## src/rtl/game_pkg.sv

```systemverilog
// Shared game definitions: vertical-motion state encodings, screen geometry
// and the motion tick rate used by both the player and the platform scroller.
package game_pkg;

  typedef enum logic [1:0] {
    STAND = 2'd0,
    RISE  = 2'd1,
    FALL  = 2'd2,
    DEAD  = 2'd3
  } pstate_t;

  localparam logic [9:0] SCREEN_BOTTOM    = 10'd479;
  localparam int         TICK_DIV_DEFAULT = 840000;
  localparam int         TICK_W           = 20;

endpackage

```

## src/rtl/motion_tick.sv

```systemverilog
// Free-running motion tick divider: tick pulses for one clk every DIV clocks.
// clear restarts the period so the next tick lands exactly DIV clocks later.
module motion_tick #(
  parameter int DIV = 840000,
  parameter int W   = 20
) (
  input  logic clk,
  input  logic rst,
  input  logic clear,
  output logic tick
);

  localparam logic [W-1:0] LAST = W'(DIV - 1);

  logic [W-1:0] count;

  assign tick = (count == LAST);

  always_ff @(posedge clk or posedge rst) begin
    if (rst)
      count <= '0;
    else if (clear || tick)
      count <= '0;
    else
      count <= count + 1'b1;
  end

endmodule

```

## src/rtl/player_vertical.sv

```systemverilog
// Vertical motion of the climber: rides the platform while standing, runs a
// tick-stepped jump/gravity arc, and detects landing or falling off-screen.
//
// state | meaning
// STAND | feet glued to plataform_start every clk
// RISE  | moving up, speed decays by GRAVITY each tick
// FALL  | moving down, speed grows to MAX_FALL each tick
// DEAD  | fell off-screen; only rst leaves
module player_vertical
  import game_pkg::*;
#(
  parameter int         TICK_DIV = TICK_DIV_DEFAULT,
  parameter logic [5:0] JUMP_V   = 6'd12,
  parameter logic [5:0] GRAVITY  = 6'd1,
  parameter logic [5:0] MAX_FALL = 6'd12,
  parameter logic [9:0] PLAYER_H = 10'd40,
  parameter logic [9:0] START_Y  = 10'd400
) (
  input  logic       clk,
  input  logic       rst,
  input  logic       jump,
  input  logic [9:0] plataform_start,
  input  logic [9:0] plataform_end,
  output logic [9:0] player_bottom,
  output logic [9:0] player_top,
  output logic [1:0] state,
  output logic       landed,
  output logic       dead
);

  pstate_t    cur, nxt;
  logic [5:0] vel, vel_n;
  logic [9:0] pb_n;
  logic       landed_n;
  logic       jump_q;
  logic       jump_rise;
  logic       tick;
  logic       tick_clear;

  motion_tick #(
    .DIV (TICK_DIV),
    .W   (TICK_W)
  ) u_tick (
    .clk   (clk),
    .rst   (rst),
    .clear (tick_clear),
    .tick  (tick)
  );

  assign jump_rise  = jump & ~jump_q;
  assign state      = cur;
  assign dead       = (cur == DEAD);
  assign player_top = player_bottom - PLAYER_H;

  // Arc arithmetic is done one bit wider so nothing wraps near row 0 or 1023.
  logic [6:0]  fall_sum;
  logic [5:0]  fall_v;
  logic [10:0] fall_next;
  logic [5:0]  rise_v;
  logic        ceiling_hit;
  logic        plat_ok;
  logic        land_hit;

  assign fall_sum    = {1'b0, vel} + {1'b0, GRAVITY};
  assign fall_v      = (fall_sum > {1'b0, MAX_FALL}) ? MAX_FALL : fall_sum[5:0];
  assign fall_next   = {1'b0, player_bottom} + {5'd0, fall_v};
  assign rise_v      = (vel > GRAVITY) ? (vel - GRAVITY) : 6'd0;
  assign ceiling_hit = ({1'b0, player_bottom} < ({5'd0, vel} + {1'b0, PLAYER_H}));
  assign plat_ok     = (plataform_end >= plataform_start);
  assign land_hit    = plat_ok && (player_bottom <= plataform_start) &&
                       (fall_next >= {1'b0, plataform_start});

  always_ff @(posedge clk or posedge rst) begin
    if (rst) begin
      cur           <= STAND;
      player_bottom <= START_Y;
      vel           <= 6'd0;
      landed        <= 1'b0;
      jump_q        <= 1'b0;
    end else begin
      cur           <= nxt;
      player_bottom <= pb_n;
      vel           <= vel_n;
      landed        <= landed_n;
      jump_q        <= jump;
    end
  end

  always_comb begin
    nxt        = cur;
    pb_n       = player_bottom;
    vel_n      = vel;
    landed_n   = 1'b0;
    tick_clear = 1'b0;
    unique case (cur)
      STAND: begin
        pb_n = plataform_start;
        if (plataform_start > SCREEN_BOTTOM) begin
          pb_n = SCREEN_BOTTOM;
          nxt  = DEAD;
        end else if (jump_rise) begin
          vel_n      = JUMP_V;
          tick_clear = 1'b1;
          nxt        = RISE;
        end
      end
      RISE: begin
        if (tick) begin
          if (ceiling_hit) begin
            pb_n  = PLAYER_H;
            vel_n = 6'd0;
            nxt   = FALL;
          end else begin
            pb_n  = player_bottom - {4'd0, vel};
            vel_n = rise_v;
            if (rise_v == 6'd0)
              nxt = FALL;
          end
        end
      end
      FALL: begin
        if (tick) begin
          // Landing is checked first so a platform near the bottom still saves.
          if (land_hit) begin
            pb_n     = plataform_start;
            vel_n    = 6'd0;
            landed_n = 1'b1;
            nxt      = STAND;
          end else if (fall_next >= {1'b0, SCREEN_BOTTOM}) begin
            pb_n = SCREEN_BOTTOM;
            nxt  = DEAD;
          end else begin
            pb_n  = fall_next[9:0];
            vel_n = fall_v;
          end
        end
      end
      DEAD: begin
        nxt = DEAD;
      end
      default: nxt = STAND;
    endcase
  end

endmodule
```

## config.mk

```make
export PLATFORM = asap7
export DESIGN_NAME = player_vertical
export DESIGN_NICKNAME = d
export VERILOG_FILES = /design/src/rtl/game_pkg.sv /design/src/rtl/motion_tick.sv /design/src/rtl/player_vertical.sv
export SDC_FILE = /design/constraint.sdc
export NUM_CORES = 1
export LEC_CHECK = 0
export BUFFER_PORTS_ARGS = -buffer_cell BUFx2_ASAP7_75t_R
export CELL_PAD_IN_SITES_DETAIL_PLACEMENT = 1
export CELL_PAD_IN_SITES_GLOBAL_PLACEMENT = 1
export CORE_ASPECT_RATIO = 0.6
export CORE_MARGIN = 1
export CORE_UTILIZATION = 44
export CORNER = TC
export CTS_BUF_LIST = BUFx2_ASAP7_75t_R
export CTS_CLUSTER_DIAMETER = 30
export DETAILED_ROUTE_END_ITERATION = 10
export PLACE_DENSITY_LB_ADDON = 0.1
export SLEW_MARGIN = 20
export SYNTH_ARGS = -nofsm -noshare
export SYNTH_HDL_FRONTEND = slang
export SYNTH_SLANG_ARGS = --single-unit
```

## constraint.sdc

```tcl
# times in ps, capacitances in fF
create_clock -name clk -period 570 [get_ports clk]
set_clock_uncertainty 10 [all_clocks]
set_input_delay 28.5 -clock clk [delete_from_list [all_inputs] [get_ports clk]]
set_output_delay 28.5 -clock clk [all_outputs]
set_load 1 [all_outputs]
```

==> results of run 1 <==
-- kinds of logic after synthesis --
family | Yosys count | synth area share
AND/OR/NAND/NOR | 180 | 0.263
AO/OA/AOI/OAI | 145 | 0.304
buffers and inverters | 86 | 0.0872
flip-flops | 40 | 0.240
XOR/XNOR | 27 | 0.0687
adder cells (fa/ha/maj) | 15 | 0.0358
other | 1 | 0.000694
-- state kept, by name, summed over array words and instances, names as in the netlist --
| name | cells |
|---|---|
| vel | 6 |
| u_tick.count | 20 |
| jump_q | 1 |
| landed | 1 |
| player_bottom | 10 |
| state | 2 |
-- layout by cell type (no fill, tap or decap), types with 7 or more instances in the layout --
cell,count
AND2x2,26
AND3x1,37
AO21x1,29
AO221x1,21
AO22x1,8
AOI211x1,7
BUFx2,56
BUFx3,23
DFFASRHQNx1,40
INVx1,47
MAJx2,11
NAND2x1,37
NOR2x1,12
OA211x2,11
OA21x2,17
OA22x2,8
OAI21x1,8
OR2x2,18
OR3x1,21
OR4x1,11
TIEHIx1,40
XNOR2x2,20
XOR2x2,7
-- how the worst min path moves through the flow --
stage	to	cells after the start	from	slack [ps]
after global routing	jump_q	4	jump	1
after CTS	jump_q	4	jump	2
after detailed placement	jump_q	1	jump	26
final	player_bottom[0]	3	plataform_start[0]	5
after floorplan	jump_q	0	jump	8
after global placement	jump_q	1	jump	26
-- metrics by stage --
| step | util | hold slack (ps) | power [mW] | cells |
|---|---|---|---|---|
| floorplan | - | 8.12 | 0.0652 | 533 |
| finish | 0.496 | 4.65 | 0.114 | 647 |
| detailed placement | 0.486 | 26.0 | 0.0707 | 630 |
| global route | 0.496 | 1.22 | 0.119 | 647 |
| global placement | 0.486 | 26.1 | 0.0707 | 630 |
| CTS | 0.493 | 2.27 | 0.115 | 643 |
-- cell type report --
cell class	instances	area (um2)
clock inverters	3	0.277
inverters	47	2.06
fillers	979	71.2
tie cells	40	1.75
flip-flops and latches	40	15.2
multi-input cells	368	42.5
clock buffers	5	0.365
well taps	68	1.98
repair buffers	76	6.02
-- power by group through the flow --
stage               Sequential, mW  Combinational, mW  Clock [mW]
floorplan                   0.0514             0.0138           0
global placement            0.0514             0.0193           0
detailed placement          0.0514             0.0193           0
CTS                         0.0494             0.0200      0.0455
global route                0.0494             0.0212      0.0486
finish                      0.0494             0.0201      0.0445
-- what timing repair did --
item / 4_1_cts / 5_1_grt
endpoints found under the setup margin: 0 / 11
setup buffers: 0 / 3
endpoints found under the hold margin: 24 / 0
hold buffers: 5 / 0
-- synthesized netlist by cell type (10+ instances only) --
cell | number | area share
BUFx2 | 28 | 0.032
OA211x2 | 10 | 0.018
OR2x2 | 18 | 0.025
XNOR2x2 | 20 | 0.051
MAJx2 | 11 | 0.023
AND3x1 | 37 | 0.051
NOR2x1 | 12 | 0.017
AND2x2 | 26 | 0.036
INVx1 | 47 | 0.033
OA21x2 | 17 | 0.028
OR4x1 | 11 | 0.018
AO221x1 | 21 | 0.049
AO21x1 | 29 | 0.040
NAND2x1 | 37 | 0.051
DFFASRHQNx1 | 40 | 0.24
OR3x1 | 21 | 0.029
-- worst min-delay path, cell delays in order --
cell    delay, ps
BUFx2          22
AND3x1         21
OA31x2         23
-- metal layers --
| metal | global-route usage | vias to the layer above | wire [um] |
|---|---|---|---|
| M6 | 0 | 0 | 6 |
| M5 | 0.00943 | 2 | 18 |
| M2 | 0.298 | 2999 | 767 |
| M4 | 0.0324 | 38 | 213 |
| M3 | 0.175 | 412 | 714 |
| M1 | - | 1910 | - |
| M7 | 0 | - | 0 |
==> impl_metrics.env, run 1 <==
export IMPL_antennaDiodeCount=0
export IMPL_ios=47
export IMPL_critical_path_arrival_ps=590
export IMPL_cpLargestDelayFamily="simple AND/OR/NAND/NOR gates"
export IMPL_rsz0062_at_grt="false"
export IMPL_crit_top_cell="AND3x1"
export IMPL_fp_dieH_um=11.3
export IMPL_cts_tree="built"
export IMPL_post_drt_wl_per_cell_um=2.66
export IMPL_p_leak_nw=65.2
export IMPL_port_buffers=46
export IMPL_overflow=0
export IMPL_cts_buffers=5
export IMPL_hold_violations=0
export IMPL_drive_gt1_frac=0.378
export IMPL_reg2reg_depth=13
export IMPL_cts_sinks=40
export IMPL_area_growth_syn_to_layout_pct=11.1
export IMPL_synth_cells=494
export IMPL_vias=5361
export IMPL_drc=0
export IMPL_netSwitchingFraction=0.390
export IMPL_worst_slack_ps=13.5
export IMPL_p_clk_frac=0.390
export IMPL_critical_path_max_stage_delay_ps=66
export IMPL_cts_resized_gates=0
export IMPL_cp_max_fo=11
export IMPL_seq_area_frac_synth=0.240
export IMPL_grt_pass1_wl_um=2580
export IMPL_cp_num_buf_inv=1
export IMPL_num_rows=34
export IMPL_cp_required_ps=604
export IMPL_dpl_hpwl_um=1320
export IMPL_synth_warnings=1
export IMPL_tns_ps=0
export IMPL_finalCritPeriodShare=0.976
export IMPL_synth_distinct_cells=41
export IMPL_fmax_mhz=1800
export IMPL_place_area_um2=68.6
export IMPL_p_sw_uw=44.5
export IMPL_detail_route_antenna_nets=0
export IMPL_hp_class="input port to register"
export IMPL_p_per_area_mw_per_mm2=1630
export IMPL_comb_power_share=0.177
export IMPL_path_cells="OA211x2 -> AND3x1 -> FAx1 -> AND3x1 -> AOI221x1 -> OR3x1 -> AO221x1 -> OR4x1 -> OR4x1 -> OAI21x1 -> BUFx6f -> AND3x1 -> OA31x2"
export IMPL_crit_path_end="player_bottom[0]"
export IMPL_endpoint_kind="register"
export IMPL_grt_max_degree=41
export IMPL_drtIter0Drc=122
export IMPL_synth_ff_type="DFFASRHQNx1"
export IMPL_critical_path_slowest_cell="DFFASRHQNx1"
export IMPL_period_needed_ps=556
export IMPL_grt_usage=0.105
export IMPL_clk_latency_ps=59
export IMPL_routed_wl_um=1720
export IMPL_syn_cell_area_um2=63.1
export IMPL_place_gp_congestion=0.586
export IMPL_drv_slew=0
export IMPL_drt_pass1_iter_count=5
export IMPL_async_reset_ff_frac=1.00
export IMPL_r2r_end="player_bottom[0]"
export IMPL_dieArea_um2=197
export IMPL_reg2reg_from="vel[5]"
export IMPL_htreeDepth=2
export IMPL_ff2ff_setup_slack_ps=14
export IMPL_path_class="register to register"
export IMPL_stdcell_area_um2=70.1
export IMPL_synth_seq_cells=40
export IMPL_cp_num_cells=13
export IMPL_fp_dieW_um=17.5
export IMPL_tightest_slew_ps=138
export IMPL_cap_violations=0
export IMPL_via_per_inst=8.29
export IMPL_power_frac_seq=0.433
export IMPL_status="finished clean"
export IMPL_syn_avg_cell_area_um2=0.128
export IMPL_initial_core_util=0.446
export IMPL_clkSlewWorstSetupHoldPaths_ps=45
export IMPL_crit_start="vel[5]"
export IMPL_cp_start_kind="register"
export IMPL_grt_pass1_vias=4588
export IMPL_core_um2=141
export IMPL_timing_slew_headroom=0.570
export IMPL_power_internal_uw=69.4
export IMPL_ctsLongestPathBuffers=2
export IMPL_ir_drop_mv=0.798
export IMPL_final_nets=605
export IMPL_pre_cts_slack_ps=9.80
export IMPL_ctsRootBufferMaster="BUFx2"
export IMPL_setup_viol=0
(Power assumes the default switching activity.)
==> run 2: changes to the inputs <==
CORE_ASPECT_RATIO = default   (was 0.6)
==> impl_metrics.env, run 2 (same netlist as run 1, synthesis figures left out) <==
export IMPL_status="finished clean"
export IMPL_clk_latency_ps=58
export IMPL_dpl_hpwl_um=1290
export IMPL_fp_dieW_um=14.0
export IMPL_ctsRootBufferMaster="BUFx2"
export IMPL_grt_pass1_wl_um=2570
export IMPL_ios=47
export IMPL_tightest_slew_ps=173
export IMPL_overflow=0
export IMPL_drt_pass1_iter_count=6
export IMPL_ir_drop_mv=1.04
export IMPL_reg2reg_depth=12
export IMPL_crit_start="vel[5]"
export IMPL_reg2reg_from="vel[5]"
export IMPL_p_sw_uw=42.7
export IMPL_wirelength_m2_um=622
export IMPL_netSwitchingFraction=0.384
export IMPL_area_growth_syn_to_layout_pct=11.8
export IMPL_cts_sinks=40
export IMPL_cts_buffers=5
export IMPL_final_nets=605
export IMPL_place_gp_congestion=0.583
export IMPL_cp_start_kind="register"
export IMPL_clkSlewWorstSetupHoldPaths_ps=41
export IMPL_top_register="u_tick.count"
export IMPL_antennaDiodeCount=0
export IMPL_vias=5067
export IMPL_drive_gt1_frac=0.378
export IMPL_drtIter0Drc=198
export IMPL_cts_tree="built"
export IMPL_num_rows=44
export IMPL_power_internal_uw=68.5
export IMPL_drv_slew=0
export IMPL_r2r_end="vel[3]"
export IMPL_hold_violations=0
export IMPL_core_um2=142
export IMPL_cp_required_ps=602
export IMPL_critical_path_arrival_ps=591
export IMPL_largest_reg_flops=20
export IMPL_final_cell_mix="BUFx2 (56), INVx1 (47), DFFASRHQNx1 (40), TIEHIx1 (40)"
export IMPL_initial_core_util=0.445
export IMPL_final_common_cell="BUFx2"
export IMPL_via_per_inst=7.60
export IMPL_post_drt_wl_per_cell_um=2.45
export IMPL_timing_slew_headroom=0.459
export IMPL_ctsLongestPathBuffers=2
export IMPL_port_buffers=46
export IMPL_ff2ff_setup_slack_ps=10
export IMPL_p_leak_nw=65.0
export IMPL_endpoint_kind="register"
export IMPL_power_frac_seq=0.444
export IMPL_fp_dieH_um=14.0
export IMPL_p_clk_frac=0.374
export IMPL_fmax_mhz=1790
export IMPL_grt_pass1_vias=4978
export IMPL_period_needed_ps=560
export IMPL_cp_max_fo=10
export IMPL_dieArea_um2=195
export IMPL_setup_viol=0
export IMPL_comb_power_share=0.182
export IMPL_dp_cells=650
export IMPL_wl_m4_um=113
export IMPL_routed_wl_um=1630
export IMPL_cap_violations=0
export IMPL_htreeDepth=2
export IMPL_fin_cells=667
export IMPL_grt_usage=0.104
export IMPL_biggestRegsByFlops="u_tick.count (20), player_bottom (10), vel (6)"
export IMPL_finalCritPeriodShare=0.982
export IMPL_p_per_area_mw_per_mm2=1580
export IMPL_grt_max_degree=24
export IMPL_drc=0
export IMPL_detail_route_antenna_nets=0
export IMPL_hp_class="input port to register"
export IMPL_power_uw=111
export IMPL_path_class="register to register"
export IMPL_dr_wl_m3_um=868
export IMPL_crit_path_end="vel[3]"
run 2: cell count changes in the layout (fill, tap and decap cells not counted), sizes merged:
cell   previous run  this run
BUF              81        82
OA211            11        10
run 2: area by class of cell:
class                           instances  area (um2)
Clock inverter                          3       0.219
Tie cell                               40        1.75
Sequential cell                        40        15.2
Clock buffer                            5       0.365
Inverter                               47        2.06
Fill cell                             991        71.3
Multi-Input combinational cell        367        42.4
Timing Repair Buffer                   77        6.05
Tap cell                               88        2.57
run 2: metrics by stage:
step / area, um2 / hold WS, ps / utilization / setup slack (ps) / TNS [ps]
after floorplan: 64.9 / 8.12 / - / -14.6 / -44.0
after global placement: 69.2 / 26.0 / 0.488 / 13.8 / 0
after detailed placement: 69.2 / 26.6 / 0.488 / 5.90 / 0
after CTS: 70.1 / 2.85 / 0.495 / 5.48 / 0
after global routing: 70.5 / 1.51 / 0.497 / -1.63 / -1.89
final: 70.5 / 4.04 / 0.497 / 10.4 / 0
run 2: timing repair:
item | CTS | global route
hold buffers | 5 | 0
setup buffers | 0 | 4
gates resized for setup | 0 | 2
endpoints found under the setup margin | 0 | 12
endpoints found under the hold margin | 12 | 0
run 2: worst min path at each step:
stage	cells past startpoint	slack (ps)	from	to
3_5_place_dp	1	27	jump	jump_q
6_report	3	4	plataform_start[0]	player_bottom[0]
3_3_place_gp	1	26	jump	jump_q
2_1_floorplan	0	8	jump	jump_q
4_1_cts	3	3	plataform_start[0]	player_bottom[0]
5_1_grt	3	2	plataform_start[0]	player_bottom[0]
run 2: worst max-delay path, stage by stage (launching register included):
cell and delay [ps]:
DFFASRHQNx1 70, OA211x2 51, AND2x2 33, FAx1 35, AND3x1 35, AOI221x1 30
OR3x1 51, AO221x1 33, OR4x1 37, OR4x1 50, OA211x2 52, AO21x2 38
OAI22x1 16
run 2: power groups by stage:
| stage | logic, mW | registers (mW) | clock network (mW) |
|---|---|---|---|
| global route | 0.0213 | 0.0494 | 0.0440 |
| finish | 0.0202 | 0.0494 | 0.0416 |
| floorplan | 0.0138 | 0.0514 | 0 |
| global placement | 0.0193 | 0.0514 | 0 |
| CTS | 0.0200 | 0.0494 | 0.0415 |
| detailed placement | 0.0194 | 0.0514 | 0 |
run 2: layer usage:
metal | share of wire | track usage
M5 | 0.018 | 0.0179
M4 | 0.069 | 0.0186
M6 | 0 | 0
M3 | 0.53 | 0.231
M7 | 0 | 0
M2 | 0.38 | 0.229
==> run 3: changes to the inputs <==
BUFFER_PORTS_ARGS = default   (was -buffer_cell BUFx2_ASAP7_75t_R)
CORE_UTILIZATION = 47   (was 44)
DONT_BUFFER_PORTS = 1   (was default)
==> impl_metrics.env, run 3 (same netlist as run 1, synthesis figures left out) <==
export IMPL_status="finished clean"
export IMPL_p_sw_uw=43.1
export IMPL_p_clk_frac=0.404
export IMPL_tightest_slew_ps=151
export IMPL_power_uw=112
export IMPL_biggestRegsByFlops="u_tick.count (20), player_bottom (10), vel (6)"
export IMPL_clk_latency_ps=61
export IMPL_worst_slack_ps=7.44
export IMPL_power_frac_seq=0.440
export IMPL_reg2reg_depth=13
export IMPL_grt_pass1_vias=4548
export IMPL_highest_layer="M5"
export IMPL_grt_pass1_wl_um=2470
export IMPL_hold_violations=0
export IMPL_ios=47
export IMPL_cp_required_ps=604
export IMPL_detail_route_antenna_nets=0
export IMPL_cap_violations=0
export IMPL_drc=0
export IMPL_post_drt_wl_per_cell_um=2.59
export IMPL_stdcell_area_um2=69.2
export IMPL_multiInputGateArea_um2=42.6
export IMPL_top_register="u_tick.count"
export IMPL_cp_num_cells=13
export IMPL_grt_max_degree=41
export IMPL_dieArea_um2=184
export IMPL_rsz0062_at_grt="true"
export IMPL_overflow=0
export IMPL_wirelength_m2_um=650
export IMPL_ir_drop_mv=0.814
export IMPL_dr_wl_m3_um=802
export IMPL_p_per_area_mw_per_mm2=1620
export IMPL_critical_path_max_stage_delay_ps=68
export IMPL_final_cell_mix="INVx1 (47), DFFASRHQNx1 (40), TIEHIx1 (40), NAND2x1 (37), AND3x1 (36)"
export IMPL_hp_class="input port to asynchronous set/reset pin"
export IMPL_initial_core_util=0.481
export IMPL_finalCritPeriodShare=0.987
export IMPL_htreeDepth=2
export IMPL_pre_cts_slack_ps=0.679
export IMPL_ff2ff_setup_slack_ps=7
export IMPL_power_internal_uw=69.0
export IMPL_seqCellArea_um2=15.2
export IMPL_path_cells="OA211x2 -> AND3x2 -> FAx1 -> AND3x1 -> AOI221x1 -> OR3x1 -> AO221x1 -> OR4x1 -> OR4x1 -> BUFx3 -> OA211x2 -> AO21x2 -> OAI22x1"
export IMPL_fmax_mhz=1780
export IMPL_final_common_cell="INVx1"
export IMPL_crit_path_end="vel[3]"
export IMPL_port_buffers=0
export IMPL_final_nets=584
export IMPL_num_rows=42
export IMPL_cpLargestDelayFamily="compound AO/OA/AOI/OAI gates"
export IMPL_place_gp_congestion=0.592
export IMPL_vias=5254
export IMPL_largest_reg_flops=20
export IMPL_core_um2=131
export IMPL_area_growth_syn_to_layout_pct=9.71
export IMPL_comb_power_share=0.156
export IMPL_fp_dieW_um=13.6
export IMPL_ctsRootBufferMaster="BUFx2"
export IMPL_critical_path_arrival_ps=596
export IMPL_period_needed_ps=563
export IMPL_fill_cells=929
export IMPL_dpl_hpwl_um=1230
export IMPL_drive_gt1_frac=0.358
export IMPL_reg2reg_from="vel[4]"
export IMPL_drt_pass1_iter_count=4
export IMPL_fp_dieH_um=13.6
export IMPL_p_leak_nw=63.3
export IMPL_crit_start="vel[4]"
export IMPL_cp_num_buf_inv=1
export IMPL_clkSlewWorstSetupHoldPaths_ps=42
export IMPL_netSwitchingFraction=0.384
export IMPL_fin_util=0.528
export IMPL_r2r_end="vel[3]"
export IMPL_cp_start_kind="register"
export IMPL_ctsLongestPathBuffers=2
export IMPL_drtIter0Drc=133
export IMPL_critical_path_slowest_cell="DFFASRHQNx1"
export IMPL_cts_sinks=40
export IMPL_routed_wl_um=1660
export IMPL_via_per_inst=8.18
export IMPL_wl_m4_um=170
export IMPL_cp_max_fo=6
export IMPL_cts_tree="built"
export IMPL_cts_buffers=5
export IMPL_antennaDiodeCount=0
export IMPL_endpoint_kind="register"
export IMPL_timing_slew_headroom=0.528
export IMPL_path_class="register to register"
export IMPL_drv_slew=0
export IMPL_grt_usage=0.109
export IMPL_setup_viol=0
export IMPL_place_area_um2=65.7
run 3: cell types whose count changed in the layout (fill, tap and decap cells not counted), sizes merged:
cell,change
BUF,-22
OA211,+1
run 3: worst register-to-register path: stages, from the launching register on:
cell and delay [ps]:
DFFASRHQNx1 68, OA211x2 52, AND3x2 30, FAx1 38, AND3x1 37, AOI221x1 31
OR3x1 51, AO221x1 33, OR4x1 37, OR4x1 45, BUFx3 24, OA211x2 41
AO21x2 35, OAI22x1 16
run 3: per-stage QoR:
| step | TNS (ps) | cells | hold slack [ps] |
|---|---|---|---|
| global placement | 0 | 599 | 8.22 |
| detailed placement | 0 | 599 | 8.33 |
| CTS | -1.41 | 630 | 0.0403 |
| finish | 0 | 642 | 1.77 |
| global route | -10.6 | 642 | 0.442 |
| floorplan | -44.0 | 533 | 8.12 |
run 3: how the worst min path moves through the flow:
stage | startpoint | endpoint | slack, ps | depth (start not counted)
after floorplan | jump | jump_q | 8 | 0
after global placement | jump | jump_q | 8 | 0
after detailed placement | jump | jump_q | 8 | 0
after CTS | jump | jump_q | 0.04 | 4
after global routing | plataform_start[7] | state[1] | 0.4 | 4
final | rst | player_bottom[3] | 2 | 4
run 3: power groups by stage:
stage               Sequential [mW]  Combinational (mW)  Clock (mW)
finish                       0.0494              0.0175      0.0454
global route                 0.0494              0.0182      0.0479
CTS                          0.0494              0.0166      0.0458
detailed placement           0.0514              0.0140           0
global placement             0.0514              0.0139           0
floorplan                    0.0514              0.0138           0
run 3: final cells by class:
cell class,count,area share
inverters,47,0.0297
clock buffers,5,0.00527
multi-input cells,368,0.615
well taps,84,0.0354
flip-flops and latches,40,0.219
clock inverters,3,0.00400
repair buffers,55,0.0660
tie cells,40,0.0253
run 3: layer usage:
metal	vias to the layer above	track usage
M7	-	0
M1	1868	-
M4	40	0.0288
M6	0	0
M2	3007	0.263
M3	339	0.217
M5	0	0.0218
run 3: timing repair:
action / CTS / global route
endpoints found under the hold margin: 51 / 3
setup buffers: 1 / 8
setup endpoints to repair: 5 / 13
resized for setup: 0 / 3
pin swaps: 1 / 7
cloned: 0 / 1
hold buffers: 22 / 3
